Note: the PDK is modified. The flow below ran on IHP SG13G2 with a modified .lib file, in which the cells' delays, pin capacitances and power were randomly rescaled. The results are therefore not those of the original IHP SG13G2. The other PDK files (.lef, .gds, wire RC) are unchanged.

<file path="src/rtl/seq_pkg.sv">
// -----------------------------------------------------------------------------
// seq_pkg
// Shared definitions for the serial pattern transmitter.
//   - Width constants for the pattern, length and counter fields.
//   - 2-bit state encodings and the FSM state type built on them.
// -----------------------------------------------------------------------------
package seq_pkg;

  localparam int PAT_W = 8;   // pattern register width
  localparam int LEN_W = 4;   // length field width on the interface
  localparam int CNT_W = 4;   // repeat and gap counter width
  localparam int BIT_W = 3;   // bit index counter width (indexes 0..7)

  localparam logic [1:0] IDLE  = 2'd0;
  localparam logic [1:0] SHIFT = 2'd1;
  localparam logic [1:0] GAP   = 2'd2;

  typedef enum logic [1:0] {
    S_IDLE  = IDLE,
    S_SHIFT = SHIFT,
    S_GAP   = GAP
  } state_t;

endpackage : seq_pkg

</file>
<file path="src/rtl/seq_down_cnt.sv">
// -----------------------------------------------------------------------------
// seq_down_cnt
// Loadable down-counter that saturates at zero.
// Ports:
//   i_clk       clock, rising edge
//   i_rst_n     asynchronous active-low reset (count -> 0)
//   i_en        clock enable; low holds the count
//   i_load      load i_load_val (has priority over decrement)
//   i_load_val  value to load
//   i_dec       decrement by one, ignored when the count is already 0
//   o_count     current count
//   o_zero      count == 0
// -----------------------------------------------------------------------------
module seq_down_cnt #(
  parameter int W = 4
) (
  input  logic         i_clk,
  input  logic         i_rst_n,
  input  logic         i_en,
  input  logic         i_load,
  input  logic [W-1:0] i_load_val,
  input  logic         i_dec,
  output logic [W-1:0] o_count,
  output logic         o_zero
);

  logic [W-1:0] r_count;

  always_ff @(posedge i_clk or negedge i_rst_n) begin
    if (!i_rst_n) begin
      r_count <= '0;
    end else if (i_en) begin
      if (i_load) begin
        r_count <= i_load_val;
      end else if (i_dec && (r_count != '0)) begin
        r_count <= r_count - W'(1);
      end
    end
  end

  assign o_count = r_count;
  assign o_zero  = (r_count == '0);

endmodule : seq_down_cnt

</file>
<file path="src/rtl/seq_pattern_tx.sv">
// -----------------------------------------------------------------------------
// seq_pattern_tx
// Serial pattern transmitter. On an accepted start the low i_len bits of
// i_pattern are sent MSB-first, i_repeat+1 times, with i_gap idle cycles
// between repetitions. o_done pulses for one enabled cycle after the last bit.
// Ports:
//   i_clk        clock, rising edge
//   i_rst_n      asynchronous active-low reset
//   i_enable     clock enable; low freezes every register
//   i_start      start request, sampled only in IDLE
//   i_pattern    pattern bits
//   i_len        pattern length 1..8 (0 or >8 means 8)
//   i_repeat     extra repetitions
//   i_gap        idle cycles between repetitions
//   o_seq        serial data bit
//   o_seq_valid  o_seq carries a pattern bit
//   o_busy       transmission in progress (SHIFT or GAP)
//   o_done       one-cycle completion pulse
// -----------------------------------------------------------------------------
module seq_pattern_tx
  import seq_pkg::*;
(
  input  logic             i_clk,
  input  logic             i_rst_n,
  input  logic             i_enable,
  input  logic             i_start,
  input  logic [PAT_W-1:0] i_pattern,
  input  logic [LEN_W-1:0] i_len,
  input  logic [CNT_W-1:0] i_repeat,
  input  logic [CNT_W-1:0] i_gap,
  output logic             o_seq,
  output logic             o_seq_valid,
  output logic             o_busy,
  output logic             o_done
);

  state_t           r_state;
  logic [PAT_W-1:0] r_pat;
  logic [BIT_W-1:0] r_len_m1;   // effective length minus one
  logic [CNT_W-1:0] r_gap;
  logic             r_seq;
  logic             r_seq_valid;
  logic             r_busy;
  logic             r_done;

  logic [BIT_W-1:0] w_len_m1_in;
  logic [BIT_W-1:0] w_bit_cnt;
  logic [BIT_W-1:0] w_bit_prev;
  logic             w_bit_zero;
  logic [CNT_W-1:0] w_rep_cnt;
  logic             w_rep_zero;
  logic [CNT_W-1:0] w_gap_cnt;
  logic             w_gap_zero;

  logic             w_bit_load;
  logic [BIT_W-1:0] w_bit_load_val;
  logic             w_bit_dec;
  logic             w_rep_load;
  logic             w_rep_dec;
  logic             w_gap_load;
  logic             w_gap_dec;

  // Repeat and gap counters are only consulted through their zero flags.
  logic             w_unused_cnts;
  assign w_unused_cnts = ^{w_rep_cnt, w_gap_cnt};

  // Lengths 1..8 map to index len-1 using the low 3 bits (8 wraps to 7);
  // 0 and anything above 8 select the full 8-bit pattern.
  always_comb begin
    if ((i_len == '0) || (i_len > LEN_W'(8))) begin
      w_len_m1_in = 3'd7;
    end else begin
      w_len_m1_in = i_len[BIT_W-1:0] - 3'd1;
    end
  end

  assign w_bit_prev = w_bit_cnt - 3'd1;

  // The bit counter holds the index of the bit currently on o_seq.
  // The gap counter is loaded with gap-1 so that GAP lasts exactly gap cycles.
  always_comb begin
    w_bit_load     = 1'b0;
    w_bit_load_val = r_len_m1;
    w_bit_dec      = 1'b0;
    w_rep_load     = 1'b0;
    w_rep_dec      = 1'b0;
    w_gap_load     = 1'b0;
    w_gap_dec      = 1'b0;
    case (r_state)
      S_IDLE: begin
        if (i_start) begin
          w_bit_load     = 1'b1;
          w_bit_load_val = w_len_m1_in;
          w_rep_load     = 1'b1;
        end
      end
      S_SHIFT: begin
        if (!w_bit_zero) begin
          w_bit_dec = 1'b1;
        end else if (!w_rep_zero) begin
          w_rep_dec = 1'b1;
          if (r_gap == '0) begin
            w_bit_load = 1'b1;
          end else begin
            w_gap_load = 1'b1;
          end
        end
      end
      S_GAP: begin
        if (w_gap_zero) begin
          w_bit_load = 1'b1;
        end else begin
          w_gap_dec = 1'b1;
        end
      end
      default: begin
      end
    endcase
  end

  seq_down_cnt #(.W(BIT_W)) u_bit_cnt (
    .i_clk      (i_clk),
    .i_rst_n    (i_rst_n),
    .i_en       (i_enable),
    .i_load     (w_bit_load),
    .i_load_val (w_bit_load_val),
    .i_dec      (w_bit_dec),
    .o_count    (w_bit_cnt),
    .o_zero     (w_bit_zero)
  );

  seq_down_cnt #(.W(CNT_W)) u_rep_cnt (
    .i_clk      (i_clk),
    .i_rst_n    (i_rst_n),
    .i_en       (i_enable),
    .i_load     (w_rep_load),
    .i_load_val (i_repeat),
    .i_dec      (w_rep_dec),
    .o_count    (w_rep_cnt),
    .o_zero     (w_rep_zero)
  );

  seq_down_cnt #(.W(CNT_W)) u_gap_cnt (
    .i_clk      (i_clk),
    .i_rst_n    (i_rst_n),
    .i_en       (i_enable),
    .i_load     (w_gap_load),
    .i_load_val (r_gap - CNT_W'(1)),
    .i_dec      (w_gap_dec),
    .o_count    (w_gap_cnt),
    .o_zero     (w_gap_zero)
  );

  // State and all outputs are registered together, so each output reflects
  // the state being entered on this edge.
  always_ff @(posedge i_clk or negedge i_rst_n) begin
    if (!i_rst_n) begin
      r_state     <= S_IDLE;
      r_pat       <= '0;
      r_len_m1    <= '0;
      r_gap       <= '0;
      r_seq       <= 1'b0;
      r_seq_valid <= 1'b0;
      r_busy      <= 1'b0;
      r_done      <= 1'b0;
    end else if (i_enable) begin
      case (r_state)
        S_IDLE: begin
          r_done      <= 1'b0;
          r_seq       <= 1'b0;
          r_seq_valid <= 1'b0;
          r_busy      <= 1'b0;
          if (i_start) begin
            r_pat       <= i_pattern;
            r_len_m1    <= w_len_m1_in;
            r_gap       <= i_gap;
            r_state     <= S_SHIFT;
            r_seq       <= i_pattern[w_len_m1_in];
            r_seq_valid <= 1'b1;
            r_busy      <= 1'b1;
          end
        end
        S_SHIFT: begin
          r_done <= 1'b0;
          if (!w_bit_zero) begin
            r_seq       <= r_pat[w_bit_prev];
            r_seq_valid <= 1'b1;
            r_busy      <= 1'b1;
          end else if (!w_rep_zero) begin
            r_busy <= 1'b1;
            if (r_gap == '0) begin
              // Back-to-back repetition: restart at the top bit immediately.
              r_seq       <= r_pat[r_len_m1];
              r_seq_valid <= 1'b1;
            end else begin
              r_state     <= S_GAP;
              r_seq       <= 1'b0;
              r_seq_valid <= 1'b0;
            end
          end else begin
            r_state     <= S_IDLE;
            r_seq       <= 1'b0;
            r_seq_valid <= 1'b0;
            r_busy      <= 1'b0;
            r_done      <= 1'b1;
          end
        end
        S_GAP: begin
          r_done <= 1'b0;
          r_busy <= 1'b1;
          if (w_gap_zero) begin
            r_state     <= S_SHIFT;
            r_seq       <= r_pat[r_len_m1];
            r_seq_valid <= 1'b1;
          end else begin
            r_seq       <= 1'b0;
            r_seq_valid <= 1'b0;
          end
        end
        default: begin
          r_state     <= S_IDLE;
          r_seq       <= 1'b0;
          r_seq_valid <= 1'b0;
          r_busy      <= 1'b0;
          r_done      <= 1'b0;
        end
      endcase
    end
  end

  assign o_seq       = r_seq;
  assign o_seq_valid = r_seq_valid;
  assign o_busy      = r_busy;
  assign o_done      = r_done;

endmodule : seq_pattern_tx

</file>
<file path="config.mk">
export PLATFORM = ihp-sg13g2
export DESIGN_NAME = seq_pattern_tx
export DESIGN_NICKNAME = d
export VERILOG_FILES = /design/src/rtl/seq_pkg.sv /design/src/rtl/seq_down_cnt.sv /design/src/rtl/seq_pattern_tx.sv
export SDC_FILE = /design/constraint.sdc
export NUM_CORES = 1
export LEC_CHECK = 0
export CAP_MARGIN = 5
export CELL_PAD_IN_SITES_DETAIL_PLACEMENT = 1
export CELL_PAD_IN_SITES_GLOBAL_PLACEMENT = 2
export CORE_ASPECT_RATIO = 1.5
export CORE_MARGIN = 18
export CORE_UTILIZATION = 30
export CTS_CLUSTER_DIAMETER = 120
export DETAILED_ROUTE_END_ITERATION = 8
export DONT_BUFFER_PORTS = 1
export LIB_FILES = /design/modified/sg13g2_stdcell_typ_1p20V_25C.lib
export MAX_ROUTING_LAYER = Metal4
export PLACE_DENSITY = 0.6
export SYNTH_ARGS = -nofsm -noshare
export SYNTH_HDL_FRONTEND = slang
export SYNTH_SLANG_ARGS = --single-unit
</file>
<file path="constraint.sdc">
create_clock -name i_clk -period 2.04 [get_ports i_clk]
set_input_delay 0.408 -clock i_clk [delete_from_list [all_inputs] [get_ports i_clk]]
set_output_delay 0.408 -clock i_clk [all_outputs]
set_load 0.02 [all_outputs]
</file>
<file path="ihp-sg13g2_excerpts/config.mk">
# Some lines of ihp-sg13g2/config.mk
# A value set with ?= is a default, which the design's own settings replace.
export DONT_USE_CELLS += \
sg13g2_lgcp_1 \
sg13g2_sighold \
sg13g2_slgcp_1 \
sg13g2_dfrbp_2
export IO_PLACER_V ?= Metal2
export IO_PLACER_H ?= Metal3
export MIN_ROUTING_LAYER    ?= Metal2
export MAX_ROUTING_LAYER    ?= Metal5
</file>
<file path="ihp-sg13g2_excerpts/tech.lef">
# Some lines of ihp-sg13g2/lef/sg13g2_tech.lef
LAYER Metal2
  TYPE ROUTING ;
  DIRECTION VERTICAL ;
  PITCH 0.48 ;
  WIDTH 0.20 ;
END Metal2
LAYER Metal3
  TYPE ROUTING ;
  DIRECTION HORIZONTAL ;
  PITCH 0.42 ;
  WIDTH 0.20 ;
END Metal3
LAYER Metal4
  TYPE ROUTING ;
  DIRECTION VERTICAL ;
  PITCH 0.48 ;
  WIDTH 0.20 ;
END Metal4
LAYER Metal5
  TYPE ROUTING ;
  DIRECTION HORIZONTAL ;
  PITCH 0.42 ;
  WIDTH 0.20 ;
END Metal5
# Some lines of ihp-sg13g2/lef/sg13g2_stdcell.lef
SITE CoreSite
  CLASS CORE ;
  SIZE 0.48 BY 3.78 ;
END CoreSite
</file>
<file path="ihp-sg13g2_excerpts/setRC.tcl">
# Some lines of ihp-sg13g2/setRC.tcl
# kohm/um and pF/um, for estimates until the routed wires are extracted.
set_layer_rc -layer Metal2 -resistance 2.53519E-03 -capacitance 1.69121E-04
set_layer_rc -layer Metal3 -resistance 1.54329E-03 -capacitance 1.82832E-04
set_layer_rc -layer Metal4 -resistance 6.31424E-04 -capacitance 1.66454E-04
set_layer_rc -layer Metal5 -resistance 6.84051E-04 -capacitance 8.57431E-05
set_wire_rc -signal -resistance 2.07259E-03 -capacitance 1.73072E-04
set_wire_rc -clock -resistance 2.48603E-03 -capacitance 1.44812E-04
</file>
<file path="ihp-sg13g2_excerpts/modified/cells.lib">
/* modified .lib: these are not the original PDK's values */
/* Excerpt of the modified library that the flow read. It holds, for a selection of cell families,
   the type with the most total area after synthesis of the first run. It also covers part of the
   worst setup path after synthesis of the first run. Some of that path's arcs have their delay
   table, with only the index points near the path's slews and loads. Of an arc's conditions, only
   those that set its delay on the path are kept. The other tables are samples, cut to their first
   index points. Other cells, attributes and tables are omitted. */
/* /design/modified/sg13g2_stdcell_typ_1p20V_25C.lib (modified) */
library (sg13g2_stdcell_typ_1p20V_25C) {
  delay_model : table_lookup;
  capacitive_load_unit (1,pf);
  leakage_power_unit : "1pW";
  time_unit : "1ns";
  voltage_unit : "1V";
  input_threshold_pct_fall : 50;
  input_threshold_pct_rise : 50;
  nom_voltage : 1.2;
  output_threshold_pct_fall : 50;
  output_threshold_pct_rise : 50;
  slew_lower_threshold_pct_fall : 20;
  slew_lower_threshold_pct_rise : 20;
  slew_upper_threshold_pct_fall : 80;
  slew_upper_threshold_pct_rise : 80;
  power_lut_template (POWER_7x7ds1) {
    variable_1 : input_transition_time;
    variable_2 : total_output_net_capacitance;
  }
  lu_table_template (TIMING_DELAY_7x7ds1) {
    variable_1 : input_net_transition;
    variable_2 : total_output_net_capacitance;
  }
  power_lut_template (passive_POWER_7x1ds1) {
    variable_1 : input_transition_time;
  }
  cell (sg13g2_a21oi_1) {
    area : 9.072;
    cell_leakage_power : 109.898;
    pin (Y) {
      direction : "output";
      function : "!((A1*A2)+B1)";
    }
    pin (A1) {
      direction : "input";
      capacitance : 0.00328517;
    }
    pin (A2) {
      direction : "input";
      capacitance : 0.00332394;
    }
    pin (B1) {
      direction : "input";
      capacitance : 0.00313734;
    }
  }
  cell (sg13g2_a221oi_1) {
    area : 14.5152;
    pin (Y) {
      direction : "output";
      function : "!((A1*A2)+(B1*B2)+C1)";
      timing () {
        related_pin : "A2";
        timing_sense : negative_unate;
        timing_type : combinational;
        when : "(A1 * B1 * !B2 * !C1)";
        cell_rise (TIMING_DELAY_7x7ds1) {
          index_1 ("0.0186, 0.0966");
          index_2 ("0.001, 0.0234, 0.039");
          values ( \
            "0.130483, 0.350107, 0.50106", \
            "0.163777, 0.384783, 0.535964" \
          );
        }
      }
    }
    pin (A1) {
      direction : "input";
      capacitance : 0.00323354;
    }
    pin (A2) {
      direction : "input";
      capacitance : 0.00327269;
    }
    pin (B1) {
      direction : "input";
      capacitance : 0.00318774;
    }
    pin (B2) {
      direction : "input";
      capacitance : 0.00329244;
    }
    pin (C1) {
      direction : "input";
      capacitance : 0.00311293;
    }
  }
  cell (sg13g2_and3_1) {
    area : 12.7008;
    cell_leakage_power : 130.529;
    pin (X) {
      direction : "output";
      function : "(A*B*C)";
      timing () {
        related_pin : "A";
        timing_sense : positive_unate;
        timing_type : combinational;
        cell_rise (TIMING_DELAY_7x7ds1) {
          index_1 ("0.0186, 0.0966");
          index_2 ("0.001, 0.0234");
          values ( \
            "0.133053, 0.244952", \
            "0.180116, 0.292771" \
          );
        }
      }
    }
    pin (A) {
      direction : "input";
      capacitance : 0.00243429;
    }
    pin (B) {
      direction : "input";
      capacitance : 0.00241383;
    }
    pin (C) {
      direction : "input";
      capacitance : 0.00242158;
    }
  }
  cell (sg13g2_buf_16) {
    area : 45.36;
    cell_leakage_power : 969.773;
    pin (X) {
      direction : "output";
      function : "A";
      timing () {
        related_pin : "A";
        timing_sense : positive_unate;
        timing_type : combinational;
        cell_fall (TIMING_DELAY_7x7ds1) {
          index_1 ("0.0186, 0.0966");
          index_2 ("0.001, 0.3744");
          values ( \
            "0.0763787, 0.156768", \
            "0.12119, 0.203144" \
          );
        }
      }
    }
    pin (A) {
      direction : "input";
      capacitance : 0.0150039;
    }
  }
  cell (sg13g2_dfrbpq_1) {
    area : 48.9888;
    cell_leakage_power : 556.462;
    pin (Q) {
      direction : "output";
      function : "IQ";
      timing () {
        related_pin : "CLK";
        timing_sense : non_unate;
        timing_type : rising_edge;
        cell_fall (TIMING_DELAY_7x7ds1) {
          index_1 ("0.0186, 0.0966, 0.174");
          index_2 ("0.001, 0.0234");
          values ( \
            "0.188228, 0.255124", \
            "0.234111, 0.301161", \
            "0.264956, 0.331971" \
          );
        }
      }
    }
    pin (CLK) {
      direction : "input";
      capacitance : 0.0026312;
      internal_power () {
        rise_power (passive_POWER_7x1ds1) {
          index_1 ("0.0186, 0.0966, 0.174");
          values ( \
            "0.00850604, 0.00820859, 0.00822891" \
          );
        }
      }
    }
    pin (D) {
      direction : "input";
      capacitance : 0.00134864;
    }
    pin (RESET_B) {
      direction : "input";
      capacitance : 0.00483233;
    }
    ff (IQ,IQN) {
      clear : "RESET_B'";
      clocked_on : "CLK";
      next_state : "D";
    }
  }
  cell (sg13g2_inv_1) {
    area : 5.4432;
    cell_leakage_power : 62.3732;
    pin (Y) {
      direction : "output";
      function : "!(A)";
      timing () {
        related_pin : "A";
        timing_sense : negative_unate;
        timing_type : combinational;
        cell_rise (TIMING_DELAY_7x7ds1) {
          index_1 ("0.0186, 0.0966, 0.174");
          index_2 ("0.001, 0.0234");
          values ( \
            "0.0240607, 0.0993294", \
            "0.0466051, 0.149033", \
            "0.0578674, 0.188405" \
          );
        }
      }
    }
    pin (A) {
      direction : "input";
      capacitance : 0.00235131;
    }
  }
  cell (sg13g2_mux2_1) {
    area : 18.144;
    cell_leakage_power : 273.436;
    pin (X) {
      direction : "output";
      function : "(!S*A0)+(S*A1)";
      timing () {
        related_pin : "A0";
        timing_sense : positive_unate;
        timing_type : combinational;
        cell_rise (TIMING_DELAY_7x7ds1) {
          index_1 ("0.0186, 0.0966, 0.174");
          index_2 ("0.001, 0.0234, 0.039");
          values ( \
            "0.115866, 0.219437, 0.284538", \
            "0.16795, 0.272008, 0.337251", \
            "0.203392, 0.308761, 0.374213" \
          );
        }
      }
      internal_power () {
        related_pin : "S";
        rise_power (POWER_7x7ds1) {
          index_1 ("0.0186, 0.0966");
          index_2 ("0.001, 0.0234, 0.039");
          values ( \
            "0.00680758, 0.00709303, 0.00711365", \
            "0.00673907, 0.00701005, 0.00705385" \
          );
        }
      }
    }
    pin (A0) {
      direction : "input";
      capacitance : 0.00247469;
    }
    pin (A1) {
      direction : "input";
      capacitance : 0.0025673;
    }
    pin (S) {
      direction : "input";
      capacitance : 0.00449478;
    }
  }
  cell (sg13g2_nand2_1) {
    area : 7.2576;
    cell_leakage_power : 84.4954;
    pin (Y) {
      direction : "output";
      function : "!(A*B)";
      timing () {
        related_pin : "A";
        timing_sense : negative_unate;
        timing_type : combinational;
        cell_rise (TIMING_DELAY_7x7ds1) {
          index_1 ("0.0186, 0.0966");
          index_2 ("0.001, 0.0234, 0.039");
          values ( \
            "0.0461175, 0.176326, 0.264095", \
            "0.0887224, 0.262911, 0.353811" \
          );
        }
      }
    }
    pin (A) {
      direction : "input";
      capacitance : 0.0024819;
    }
    pin (B) {
      direction : "input";
      capacitance : 0.00256118;
    }
  }
  cell (sg13g2_nor2b_1) {
    area : 9.072;
    cell_leakage_power : 110.719;
    pin (Y) {
      direction : "output";
      function : "!(A+!B_N)";
    }
    pin (A) {
      direction : "input";
      capacitance : 0.00324506;
    }
    pin (B_N) {
      direction : "input";
      capacitance : 0.00251518;
    }
  }
  cell (sg13g2_nor4_2) {
    area : 21.7728;
    pin (Y) {
      direction : "output";
      function : "!(A+B+C+D)";
      timing () {
        related_pin : "B";
        timing_sense : negative_unate;
        timing_type : combinational;
        cell_rise (TIMING_DELAY_7x7ds1) {
          index_1 ("0.0186, 0.0966");
          index_2 ("0.001, 0.0468, 0.078");
          values ( \
            "0.120234, 0.430766, 0.639267", \
            "0.148902, 0.460936, 0.669854" \
          );
        }
      }
    }
    pin (A) {
      direction : "input";
      capacitance : 0.00639236;
    }
    pin (B) {
      direction : "input";
      capacitance : 0.00634605;
    }
    pin (C) {
      direction : "input";
      capacitance : 0.00629599;
    }
    pin (D) {
      direction : "input";
      capacitance : 0.00614271;
    }
  }
  cell (sg13g2_o21ai_1) {
    area : 9.072;
    cell_leakage_power : 113.976;
    pin (Y) {
      direction : "output";
      function : "!((A1+A2)*B1)";
      timing () {
        related_pin : "A2";
        timing_sense : negative_unate;
        timing_type : combinational;
        cell_fall (TIMING_DELAY_7x7ds1) {
          index_1 ("0.0966, 0.174, 0.3294, 0.6408");
          index_2 ("0.001, 0.0234, 0.039");
          values ( \
            "0.117623, 0.317233, 0.439463", \
            "0.14151, 0.371586, 0.49961", \
            "0.169767, 0.459113, 0.602551", \
            "0.199101, 0.59113, 0.767217" \
          );
        }
      }
      internal_power () {
        related_pin : "B1";
        rise_power (POWER_7x7ds1) {
          index_1 ("0.0186, 0.0966, 0.174");
          index_2 ("0.001, 0.0234, 0.039");
          values ( \
            "0.00138091, 0.00179967, 0.00179346", \
            "0.00125586, 0.00160722, 0.00163899", \
            "0.00137676, 0.00148926, 0.00160045" \
          );
        }
      }
    }
    pin (A1) {
      direction : "input";
      capacitance : 0.00357384;
    }
    pin (A2) {
      direction : "input";
      capacitance : 0.00354104;
    }
    pin (B1) {
      direction : "input";
      capacitance : 0.00340221;
    }
  }
  cell (sg13g2_or3_1) {
    area : 12.7008;
    cell_leakage_power : 74.373;
    pin (X) {
      direction : "output";
      function : "(A+B+C)";
      timing () {
        related_pin : "A";
        timing_sense : positive_unate;
        timing_type : combinational;
        cell_fall (TIMING_DELAY_7x7ds1) {
          index_1 ("0.0186, 0.0966");
          index_2 ("0.001, 0.0234");
          values ( \
            "0.268589, 0.419976", \
            "0.323145, 0.474845" \
          );
        }
      }
      timing () {
        related_pin : "B";
        timing_sense : positive_unate;
        timing_type : combinational;
        cell_fall (TIMING_DELAY_7x7ds1) {
          index_1 ("0.174, 0.3294");
          index_2 ("0.001, 0.0234");
          values ( \
            "0.357881, 0.513092", \
            "0.422475, 0.584406" \
          );
        }
      }
    }
    pin (A) {
      direction : "input";
      capacitance : 0.00233481;
    }
    pin (B) {
      direction : "input";
      capacitance : 0.00227487;
    }
    pin (C) {
      direction : "input";
      capacitance : 0.00216277;
    }
  }
  cell (sg13g2_xnor2_1) {
    area : 14.5152;
    cell_leakage_power : 161.657;
    pin (Y) {
      direction : "output";
      function : "!(A^B)";
      timing () {
        related_pin : "A";
        timing_sense : non_unate;
        timing_type : combinational;
        cell_rise (TIMING_DELAY_7x7ds1) {
          index_1 ("0.0186, 0.0966");
          index_2 ("0.001, 0.0234");
          values ( \
            "0.0848579, 0.290807", \
            "0.127823, 0.340989" \
          );
        }
      }
    }
    pin (A) {
      direction : "input";
      capacitance : 0.00607153;
    }
    pin (B) {
      direction : "input";
      capacitance : 0.00549537;
    }
  }
}
</file>
The following results are with the modified .lib, not the original.
======== Cells and area after synthesis of the first run, for the excerpt's cell types ========
instances and area
  library cell                   number  total area (µm²)
  dfrbpq_1                       32      1,567.6
  mux2_1                         14      254.0
  o21ai_1                        20      181.4
  a21oi_1                        14      127.0
  nand2_1                        12      87.1
  nor2b_1                        9       81.6
  a221oi_1                       5       72.6
  inv_1                          12      65.3
  nor4_2                         3       65.3
  buf_16                         1       45.4
  or3_1                          3       38.1
  and3_1                         2       25.4
  xnor2_1                        1       14.5
  types not in the excerpt (20)  75      859.6
  all cells                      203     3,485.0

======== Cell delays on the worst setup path before layout of the first run ========
Ideal clock, no wire load.
start of the path
  path type ............................... register to register
  clock arrival at the launching flip-flop .. 0.0000 ns
arcs
  library cell  pins      edge in and out  input slew (ns)  fanout  output load (pF)  arc delay (ns)  output arrival (ns)
  dfrbpq_1      CLK to Q  rise to fall     0.0000           1       0.0148            0.2183          0.2183
  buf_16        A to X    fall to fall     0.0658           8       0.0252            0.1088          0.3271
  or3_1         A to X    fall to fall     0.0270           1       0.0031            0.2888          0.6159
  buf_4         A to X    fall to fall     0.0706           9       0.0315            0.1316          0.7475
  nor4_2        B to Y    fall to rise     0.0484           3       0.0109            0.1985          0.9460
  o21ai_1       A2 to Y   rise to fall     0.1754           6       0.0187            0.3237          1.2697
  or3_1         B to X    fall to fall     0.2467           1       0.0032            0.4038          1.6735
  a221oi_1      A2 to Y   fall to rise     0.0784           1       0.0013            0.1594          1.8328
end of the path
  arrival ................................. 1.8328 ns
  data required time ...................... 1.8673 ns
  path slack .............................. 0.0345 ns

The following results are with the modified .lib, not the original.
==> impl_metrics.env, run 1 <==
export IMPL_status="finished, final reports clean"
export IMPL_worstReg2RegStart="u_bit_cnt.o_count[0]$_DFFE_PN0P_"
export IMPL_place_ws_ns=0.0860
export IMPL_cp_required_ns=2.13
export IMPL_cap_violations=0
export IMPL_synthToLayoutAreaGrowth_pct=6.72
export IMPL_synthSimpleGateAreaFrac_pct=20.6
export IMPL_holdPathStages=1
export IMPL_netlist_area_um2=3490
export IMPL_grt_pass1_wl_um=12200
export IMPL_dpl_hpwl_um=6210
export IMPL_p_leak_nw=500
export IMPL_die_area_um2=20800
export IMPL_arrival_ns=2.08
export IMPL_cts_buffer_depth=2
export IMPL_firstDrtPassIters=4
export IMPL_p_total_w=0.00227
export IMPL_rrSetupSlack_ns=0.05
export IMPL_drive_above_1_share_pct=6.81
export IMPL_place_congestion=0.624
export IMPL_start_util_pct=31.0
export IMPL_fill_cells=821
export IMPL_route_metal3_wl_um=2800
export IMPL_clockRootBuffer="buf_4"
export IMPL_die_w_um=124
export IMPL_synthCells=203
export IMPL_startpoint="u_bit_cnt.o_count[0]$_DFFE_PN0P_"
export IMPL_synthTopCellsByCount="dfrbpq_1 (32), o21ai_1 (20), a21oi_1 (14), mux2_1 (14)"
export IMPL_ys_ff_latch=32
export IMPL_synthTopCellsByArea="dfrbpq_1 (45%), mux2_1 (7.3%), o21ai_1 (5.2%), mux4_1 (4.4%), a21oi_1 (3.6%)"
export IMPL_holdPathEnd="o_busy$_DFFE_PN0P_"
export IMPL_tritoncts="built"
export IMPL_synth_top_area_share_pct=45.0
export IMPL_hold_path_class="in -> reg"
export IMPL_crit_path_max_fanout=4
export IMPL_wl_metal4_um=465
export IMPL_io_buffers=0
export IMPL_r2r_cells=5
export IMPL_rsz0062_at_grt="true"
export IMPL_clock_latency_ns=0.28
export IMPL_hold_start="i_enable"
export IMPL_max_freq_mhz=503
export IMPL_hold_buffers=0
export IMPL_drv_fanout=0
export IMPL_cts_buffers=9
export IMPL_synth_compound_gate_area_share_pct=15.8
export IMPL_grt_total_usage_pct=7.68
export IMPL_synth_most_common_cell="dfrbpq_1"
export IMPL_antenna_found_initial=0
export IMPL_wire_per_inst_um=34.0
export IMPL_clock_sinks=32
export IMPL_diodes=0
export IMPL_synthDistinctLibCells=33
export IMPL_clock_skew_ns=0.00221
export IMPL_period_share_pct=97.5
export IMPL_synthXorXnorAreaFrac_pct=0.833
export IMPL_initialDrtViolationCount=85
export IMPL_fin_crit_ns=1.99
export IMPL_setup_viol=0
export IMPL_die_height_um=168
export IMPL_grt_pass1_vias=1685
export IMPL_synth_comb_area_leader="simple AND/OR/NAND/NOR gates"
export IMPL_yosysTopAreaCell="dfrbpq_1"
export IMPL_io_pins=28
export IMPL_core_region_area_um2=11200
export IMPL_h_tree_depth=3
export IMPL_nNetsFinal=261
export IMPL_wl_metal2_um=4730
export IMPL_via_count=1636
export IMPL_grt_overflow_total=0
export IMPL_syn_num_nets=227
export IMPL_hold_viol_final=0
export IMPL_synthFlopType="dfrbpq_1"
export IMPL_synth_area_per_cell_um2=17.2
export IMPL_wl_um=8000
export IMPL_worst_pin_slew_ns=0.402
export IMPL_start_kind="register"
export IMPL_tns_ns=0
export IMPL_power_density_nw_per_um2=609
export IMPL_final_max_slew_viol_count=0
export IMPL_slew_headroom_pct=83.9
export IMPL_synth_area_mux_share_pct=11.7
export IMPL_ir_worst_vdd_mv=3.82
export IMPL_grt_max_degree=33
export IMPL_tap_cells=0
export IMPL_setup_worst_path_end_class="register"
export IMPL_seq_area_frac_synth_pct=45.0
export IMPL_vias_per_cell=6.96
export IMPL_rows=34
export IMPL_antenna_left=0
export IMPL_timing_final_ws_setup_ns=0.0512
export IMPL_reg2reg_to="u_gap_cnt.o_count[2]$_DFFE_PN0P_"
export IMPL_drc=0
export IMPL_clk_pin_slew_worst_paths_ns=0.04
export IMPL_ys_warn_count=1
export IMPL_holdWs_ns=0.209
export IMPL_crit_type="reg -> reg"
## where the power goes
part / internal, W / switching [W]
combinational: 0.000368 / 0.000483
clock: 0.000123 / 0.000141
sequential: 0.000965 / 0.000186
total: 0.00146 / 0.000809
## cell usage in the layout, fill, tap and decap left out, types with 4 or more instances in the layout
cell / synthesis / routed
nor3_1: 5 / 5
inv_1: 12 / 12
buf_1: 4 / 31
nand3_1: 6 / 6
nor2b_1: 9 / 9
o21ai_1: 20 / 20
a21oi_1: 14 / 14
mux4_1: 4 / 4
nor2_1: 11 / 11
a22oi_1: 11 / 11
mux2_1: 14 / 14
buf_4: 1 / 9
a21o_1: 4 / 4
dfrbpq_1: 32 / 32
a221oi_1: 5 / 5
nand2_1: 12 / 12
nand2b_1: 9 / 9
## worst max path at each step
stage                                            end  slack (ns)  cells after the start
floorplan           u_gap_cnt.o_count[1]$_DFFE_PN0P_        0.03                      7
global placement    u_bit_cnt.o_count[2]$_DFFE_PN0P_        0.17                      6
detailed placement  u_gap_cnt.o_count[2]$_DFFE_PN0P_        0.09                      5
CTS                 u_gap_cnt.o_count[2]$_DFFE_PN0P_       0.008                      5
global route        u_gap_cnt.o_count[2]$_DFFE_PN0P_       -0.13                      5
finish              u_gap_cnt.o_count[2]$_DFFE_PN0P_        0.05                      5
## critical path: stages (launching register included)
cell and delay, ns:
dfrbpq_1 0.22, or3_1 0.36, or4_1 0.58, a22oi_1 0.22
xor2_1 0.20, o21ai_1 0.22
## state kept, by name (all words and copies together) (netlist names)
register           count
r_pat                  8
r_gap                  4
u_gap_cnt.o_count      4
u_rep_cnt.o_count      4
r_len_m1               3
u_bit_cnt.o_count      3
r_state                2
o_busy                 1
o_done                 1
o_seq                  1
o_seq_valid            1
## cell type report
class                      count  area (µm²)  area share, %
multi-input combinational    148        1700           45.8
sequential                    32        1570           42.1
timing repair buffer          34         252           6.78
clock buffer                   9         131           3.51
inverter                      12        65.3           1.76
## routing by layer
| metal | part of all wire (%) | vias to the layer above | GRT usage [%] |
|---|---|---|---|
| Metal1 | - | 832 | - |
| Metal2 | 59 | 759 | 15.6 |
| Metal3 | 35 | 45 | 6.87 |
| Metal4 | 5.8 | 0 | 0.852 |
| Metal5 | 0 | - | - |
## per-stage QoR
step / cell area, µm² / utilization [%] / instances
finish: 3720 / 33.1 / 235
global route: 3720 / 33.1 / 235
CTS: 3650 / 32.5 / 225
detailed placement: 3510 / 31.3 / 216
global placement: 3510 / 31.3 / 216
floorplan: 3490 / - / 203
## kinds of logic (layout without fill, tap and decap cells)
group,after synthesis,after routing
AOI/OAI and AO/OA,54,54
xor gates and xnor gates,2,2
buffers and inverters,23,55
DFF,32,32
muxes,18,18
and+or+nand+nor,74,74
## repair_timing
action	CTS	global route
endpoints found under the setup margin	0	6
resized for setup	0	1
setup buffers	0	10
Note: power is estimated with default switching activity, not from simulation.
==> run 2: changes to the inputs <==
--- a/config.mk
+++ b/config.mk
@@ -17,6 +17,7 @@
 export LIB_FILES = /design/modified/sg13g2_stdcell_typ_1p20V_25C.lib
 export MAX_ROUTING_LAYER = Metal4
 export PLACE_DENSITY = 0.6
+export SETUP_SLACK_MARGIN = 0.5
 export SYNTH_ARGS = -nofsm -noshare
 export SYNTH_HDL_FRONTEND = slang
 export SYNTH_SLANG_ARGS = --single-unit
The following results are with the modified .lib, not the original.
==> impl_metrics.env, run 2 (synthesis gave the netlist of run 1 again) <==
export IMPL_status="finished, final reports clean"
export IMPL_worstReg2RegStart="u_rep_cnt.o_count[1]$_DFFE_PN0P_"
export IMPL_place_inst=210
export IMPL_final_cell_mix="buf_1 (38), dfrbpq_1 (23), o21ai_1 (20)"
export IMPL_startpoint="u_rep_cnt.o_count[1]$_DFFE_PN0P_"
export IMPL_dpl_hpwl_um=6120
export IMPL_drv_fanout=0
export IMPL_instances_no_fill=255
export IMPL_largest_register_ffs=8
export IMPL_cp_required_ns=2.13
export IMPL_max_freq_mhz=550
export IMPL_cts_buffer_depth=2
export IMPL_largest_register="r_pat"
export IMPL_final_max_slew_viol_count=0
export IMPL_hold_viol_final=0
export IMPL_die_area_um2=20800
export IMPL_metal4_usage_pct=0.448
export IMPL_hold_path_class="in -> reg"
export IMPL_setup_viol=0
export IMPL_wl_um=8270
export IMPL_start_kind="register"
export IMPL_nNetsFinal=274
export IMPL_power_density_nw_per_um2=613
export IMPL_r2r_cells=7
export IMPL_ir_worst_vdd_mv=2.87
export IMPL_place_congestion=0.641
export IMPL_wire_per_inst_um=32.4
export IMPL_die_w_um=124
export IMPL_period_share_pct=89.1
export IMPL_grt_pass1_wl_um=12900
export IMPL_clock_latency_ns=0.28
export IMPL_worstSetupEndpoint="u_bit_cnt.o_count[0]$_DFFE_PN0P_"
export IMPL_antenna_left=0
export IMPL_vias_per_cell=6.73
export IMPL_arrival_ns=1.91
export IMPL_clock_sinks=32
export IMPL_stdcell_area_um2=4090
export IMPL_tap_cells=0
export IMPL_hold_buffers=0
export IMPL_via_count=1715
export IMPL_clk_pin_slew_worst_paths_ns=0.05
export IMPL_grt_busiest_layer="Metal2"
export IMPL_initialDrtViolationCount=101
export IMPL_core_region_area_um2=11200
export IMPL_crit_type="reg -> reg"
export IMPL_final_common_cell="buf_1"
export IMPL_die_height_um=168
export IMPL_diodes=0
export IMPL_worst_path_largest_cell_delay_ns=0.50
export IMPL_synthToLayoutAreaGrowth_pct=17.4
export IMPL_cap_violations=0
export IMPL_p_leak_nw=479
export IMPL_crit_path_top_delay_cell="or4_1"
export IMPL_grtUsagemetal3_pct=7.32
export IMPL_slew_headroom_pct=85.8
export IMPL_grt_pass1_vias=1804
export IMPL_drc=0
export IMPL_holdPathStages=1
export IMPL_firstDrtPassIters=4
export IMPL_clock_skew_ns=0.00999
export IMPL_setup_worst_path_end_class="register"
export IMPL_fill_cells=800
export IMPL_tns_ns=0
export IMPL_cp_depth=7
export IMPL_path_buf_inv=2
export IMPL_reg2reg_to="u_bit_cnt.o_count[0]$_DFFE_PN0P_"
export IMPL_grt_use_metal2_pct=16.3
export IMPL_drive_above_1_share_pct=21.6
export IMPL_crit_chain="or4_1, nand4_1, buf_2, nand2_2, buf_1, a22oi_1, o21ai_1"
export IMPL_worst_pin_slew_ns=0.357
export IMPL_h_tree_depth=3
export IMPL_dpl_instance_area_um2=3490
export IMPL_io_buffers=0
export IMPL_fin_crit_ns=1.82
export IMPL_antenna_found_initial=0
export IMPL_crit_family="simple AND/OR/NAND/NOR gates"
export IMPL_rows=34
export IMPL_tritoncts="built"
export IMPL_io_pins=28
export IMPL_cts_buffers=9
export IMPL_rsz0062_at_grt="true"
export IMPL_start_util_pct=31.0
export IMPL_grt_total_usage_pct=7.95
export IMPL_grt_max_degree=33
export IMPL_rrSetupSlack_ns=0.22
export IMPL_clockRootBuffer="buf_4"
export IMPL_crit_path_max_fanout=4
export IMPL_grt_overflow_total=0
run 2: cell types whose count changed in the layout (fill, tap and decap cells not counted), sizes merged:
cell / delta
buf: +20
run 2: metal layers:
layer / vias to the layer above / wire length (µm)
Metal1: 865 / -
Metal2: 806 / 5060
Metal3: 44 / 2940
Metal4: 0 / 271
Metal5: - / 0
run 2: how the worst min path moves through the flow:
| stage | from | endpoint | slack, ns |
|---|---|---|---|
| global route | i_enable | o_busy$_DFFE_PN0P_ | 0.19 |
| finish | i_enable | o_busy$_DFFE_PN0P_ | 0.21 |
| floorplan | u_rep_cnt.o_count[1]$_DFFE_PN0P_ | u_rep_cnt.o_count[1]$_DFFE_PN0P_ | 0.37 |
| global placement | u_rep_cnt.o_count[1]$_DFFE_PN0P_ | u_rep_cnt.o_count[1]$_DFFE_PN0P_ | 0.39 |
| CTS | i_enable | o_busy$_DFFE_PN0P_ | 0.21 |
| detailed placement | u_gap_cnt.o_count[1]$_DFFE_PN0P_ | u_gap_cnt.o_count[1]$_DFFE_PN0P_ | 0.41 |
run 2: per-stage QoR:
step | hold slack (ns) | total power [W] | worst slack [ns] | util, %
final | 0.209 | 0.00251 | 0.222 | 36.4
after global routing | 0.192 | 0.00269 | 0.0849 | 36.4
after floorplan | 0.371 | 0.00178 | 0.0403 | -
after detailed placement | 0.409 | 0.00198 | 0.0883 | 31.1
after global placement | 0.393 | 0.00194 | 0.144 | 31.1
after CTS | 0.208 | 0.00241 | 0.217 | 34.8
run 2: report_power, final:
part	internal, W	switching [W]
Clock	0.000153	0.000154
Sequential	0.000978	0.000202
Combinational	0.000479	0.000545
Total	0.00161	0.000900
run 2: final cells by class:
class	instances	area [µm²]	share of cell area, %
clock buffers	16	181	4.43
flip-flops and latches	32	1580	38.7
repair buffers	47	470	11.5
multi-input cells	148	1790	43.6
inverters	12	70.8	1.73
run 2: timing repair:
item | in CTS | in global routing
endpoints found under the setup margin | 24 | 26
setup buffers | 20 | 9
hold endpoints to repair | 0 | 0
pin swaps | 20 | 16
resized for setup | 16 | 22
==> run 3: changes to the inputs <==
--- a/config.mk
+++ b/config.mk
@@ -10,14 +10,16 @@
 export CELL_PAD_IN_SITES_GLOBAL_PLACEMENT = 2
 export CORE_ASPECT_RATIO = 1.5
 export CORE_MARGIN = 18
-export CORE_UTILIZATION = 30
+export CORE_UTILIZATION = 38
 export CTS_CLUSTER_DIAMETER = 120
 export DETAILED_ROUTE_END_ITERATION = 8
 export DONT_BUFFER_PORTS = 1
 export LIB_FILES = /design/modified/sg13g2_stdcell_typ_1p20V_25C.lib
 export MAX_ROUTING_LAYER = Metal4
-export PLACE_DENSITY = 0.6
+export PLACE_DENSITY = 0.74
 export SETUP_SLACK_MARGIN = 0.5
+export SLEW_MARGIN = 15
 export SYNTH_ARGS = -nofsm -noshare
 export SYNTH_HDL_FRONTEND = slang
 export SYNTH_SLANG_ARGS = --single-unit
+export TNS_END_PERCENT = 100
The following results are with the modified .lib, not the original.
==> impl_metrics.env, run 3 (synthesis gave the netlist of run 1 again) <==
export IMPL_status="finished, final reports clean"
export IMPL_worst_pin_slew_ns=0.425
export IMPL_tns_ns=0
export IMPL_core_region_area_um2=8820
export IMPL_antenna_left=0
export IMPL_grt_max_degree=33
export IMPL_final_cell_mix="buf_1 (41), dfrbpq_1 (24), o21ai_1 (20)"
export IMPL_hold_viol_final=0
export IMPL_max_freq_mhz=537
export IMPL_cts_buffers=9
export IMPL_crit_type="reg -> reg"
export IMPL_antenna_found_initial=0
export IMPL_die_w_um=114
export IMPL_tap_cells=0
export IMPL_clock_latency_ns=0.28
export IMPL_crit_top_cell="buf_2"
export IMPL_wl_um=7990
export IMPL_drive_above_1_share_pct=19.3
export IMPL_p_total_w=0.00248
export IMPL_start_util_pct=39.5
export IMPL_io_pins=28
export IMPL_h_tree_depth=3
export IMPL_synthToLayoutAreaGrowth_pct=16.9
export IMPL_arrival_ns=1.99
export IMPL_place_ws_ns=0.0953
export IMPL_setup_worst_path_end_class="register"
export IMPL_crit_path_max_fanout=4
export IMPL_rows=30
export IMPL_clockRootBuffer="buf_4"
export IMPL_fin_util_pct=46.2
export IMPL_firstDrtPassIters=4
export IMPL_drv_fanout=0
export IMPL_die_height_um=153
export IMPL_timing_final_ws_setup_ns=0.178
export IMPL_io_buffers=0
export IMPL_drc=0
export IMPL_wire_per_inst_um=30.8
export IMPL_place_congestion=0.612
export IMPL_grt_overflow_total=0
export IMPL_nNetsFinal=278
export IMPL_grt_total_usage_pct=9.28
export IMPL_final_common_cell="buf_1"
export IMPL_clock_sinks=32
export IMPL_crit_path_top_delay_cell="or4_1"
export IMPL_largest_register="r_pat"
export IMPL_cts_buffer_depth=2
export IMPL_die_area_um2=17500
export IMPL_cap_violations=0
export IMPL_cp_required_ns=2.17
export IMPL_via_count=1739
export IMPL_clock_skew_ns=0.00732
export IMPL_period_share_pct=91.3
export IMPL_vias_per_cell=6.71
export IMPL_start_kind="register"
export IMPL_rsz0062_at_grt="true"
export IMPL_setup_viol=0
export IMPL_clk_pin_slew_worst_paths_ns=0.05
export IMPL_largest_register_ffs=8
export IMPL_final_max_slew_viol_count=0
export IMPL_slew_headroom_pct=83.0
export IMPL_grt_pass1_vias=1760
export IMPL_dpl_hpwl_um=5680
export IMPL_hold_buffers=0
export IMPL_fin_crit_ns=1.86
export IMPL_crit_chain="or3_1, or4_1, buf_2, a22oi_1, buf_2, a21oi_2, mux2_1"
export IMPL_diodes=0
export IMPL_p_leak_nw=312
export IMPL_tritoncts="built"
export IMPL_worst_path_largest_cell_delay_ns=0.45
export IMPL_initialDrtViolationCount=126
export IMPL_grt_pass1_wl_um=12600
export IMPL_hold_path_class="in -> reg"
export IMPL_ir_worst_vdd_mv=4.52
export IMPL_power_density_nw_per_um2=609
-- run 3: cell types whose count changed in the layout (fill, tap and decap cells not counted), sizes merged --
cell  before  now
buf       63   67
-- run 3: cell type report --
cell class,count,area (µm²)
multi-input cells,148,1760
clock buffers,16,181
fillers,627,4740
flip-flops and latches,32,1580
inverters,12,67.1
repair buffers,51,488
-- run 3: critical path, delay by kind of cell, from the launching register on --
kind	cells	cell delay, ns
multiplexers	1	0.19
flip-flops	1	0.23
AO/OA/AOI/OAI	2	0.22
AND/OR/NAND/NOR	2	0.77
buffers and inverters	2	0.31
-- run 3: timing repair --
item | CTS | global route
pin swaps | 18 | 9
resized for setup | 21 | 9
setup buffers | 27 | 6
endpoints found under the hold margin | 0 | 0
setup endpoints to repair | 22 | 28
-- run 3: through the flow --
step | hold WS [ns] | cells | instance area (µm²)
detailed placement | 0.411 | 210 | 3490
CTS | 0.217 | 253 | 3960
floorplan | 0.371 | 203 | 3530
finish | 0.213 | 259 | 4080
global placement | 0.401 | 210 | 3490
global route | 0.198 | 259 | 4080
-- run 3: path summary, 6_finish.rpt --
path                                                        from                               end  slack (ns)  cells past startpoint
min in group asynchronous                                i_rst_n            r_state[1]$_DFFE_PN0P_        0.25                      0
worst max register to register  u_bit_cnt.o_count[0]$_DFFE_PN0P_  u_gap_cnt.o_count[3]$_DFFE_PN0P_        0.18                      7
worst min register to register  u_gap_cnt.o_count[1]$_DFFE_PN0P_  u_gap_cnt.o_count[1]$_DFFE_PN0P_        0.43                      2
worst min-delay path                                    i_enable                o_busy$_DFFE_PN0P_        0.21                      1
max in group asynchronous                                i_rst_n              r_gap[2]$_DFFE_PN0P_        1.76                      0
worst max-delay path            u_bit_cnt.o_count[0]$_DFFE_PN0P_  u_gap_cnt.o_count[3]$_DFFE_PN0P_        0.18                      7
-- run 3: power by group --
part,switching [W],internal [W]
Clock,0.000157,0.000153
Combinational,0.000536,0.000472
Sequential,0.000189,0.000976
-- run 3: routing by layer --
layer   global-route usage (%)  up-vias  routed length (µm)
Metal5                       -        -                   0
Metal1                       -      879                   -
Metal2                    19.4      788                4710
Metal4                   0.210        0                 513
Metal3                    8.39       72                2760
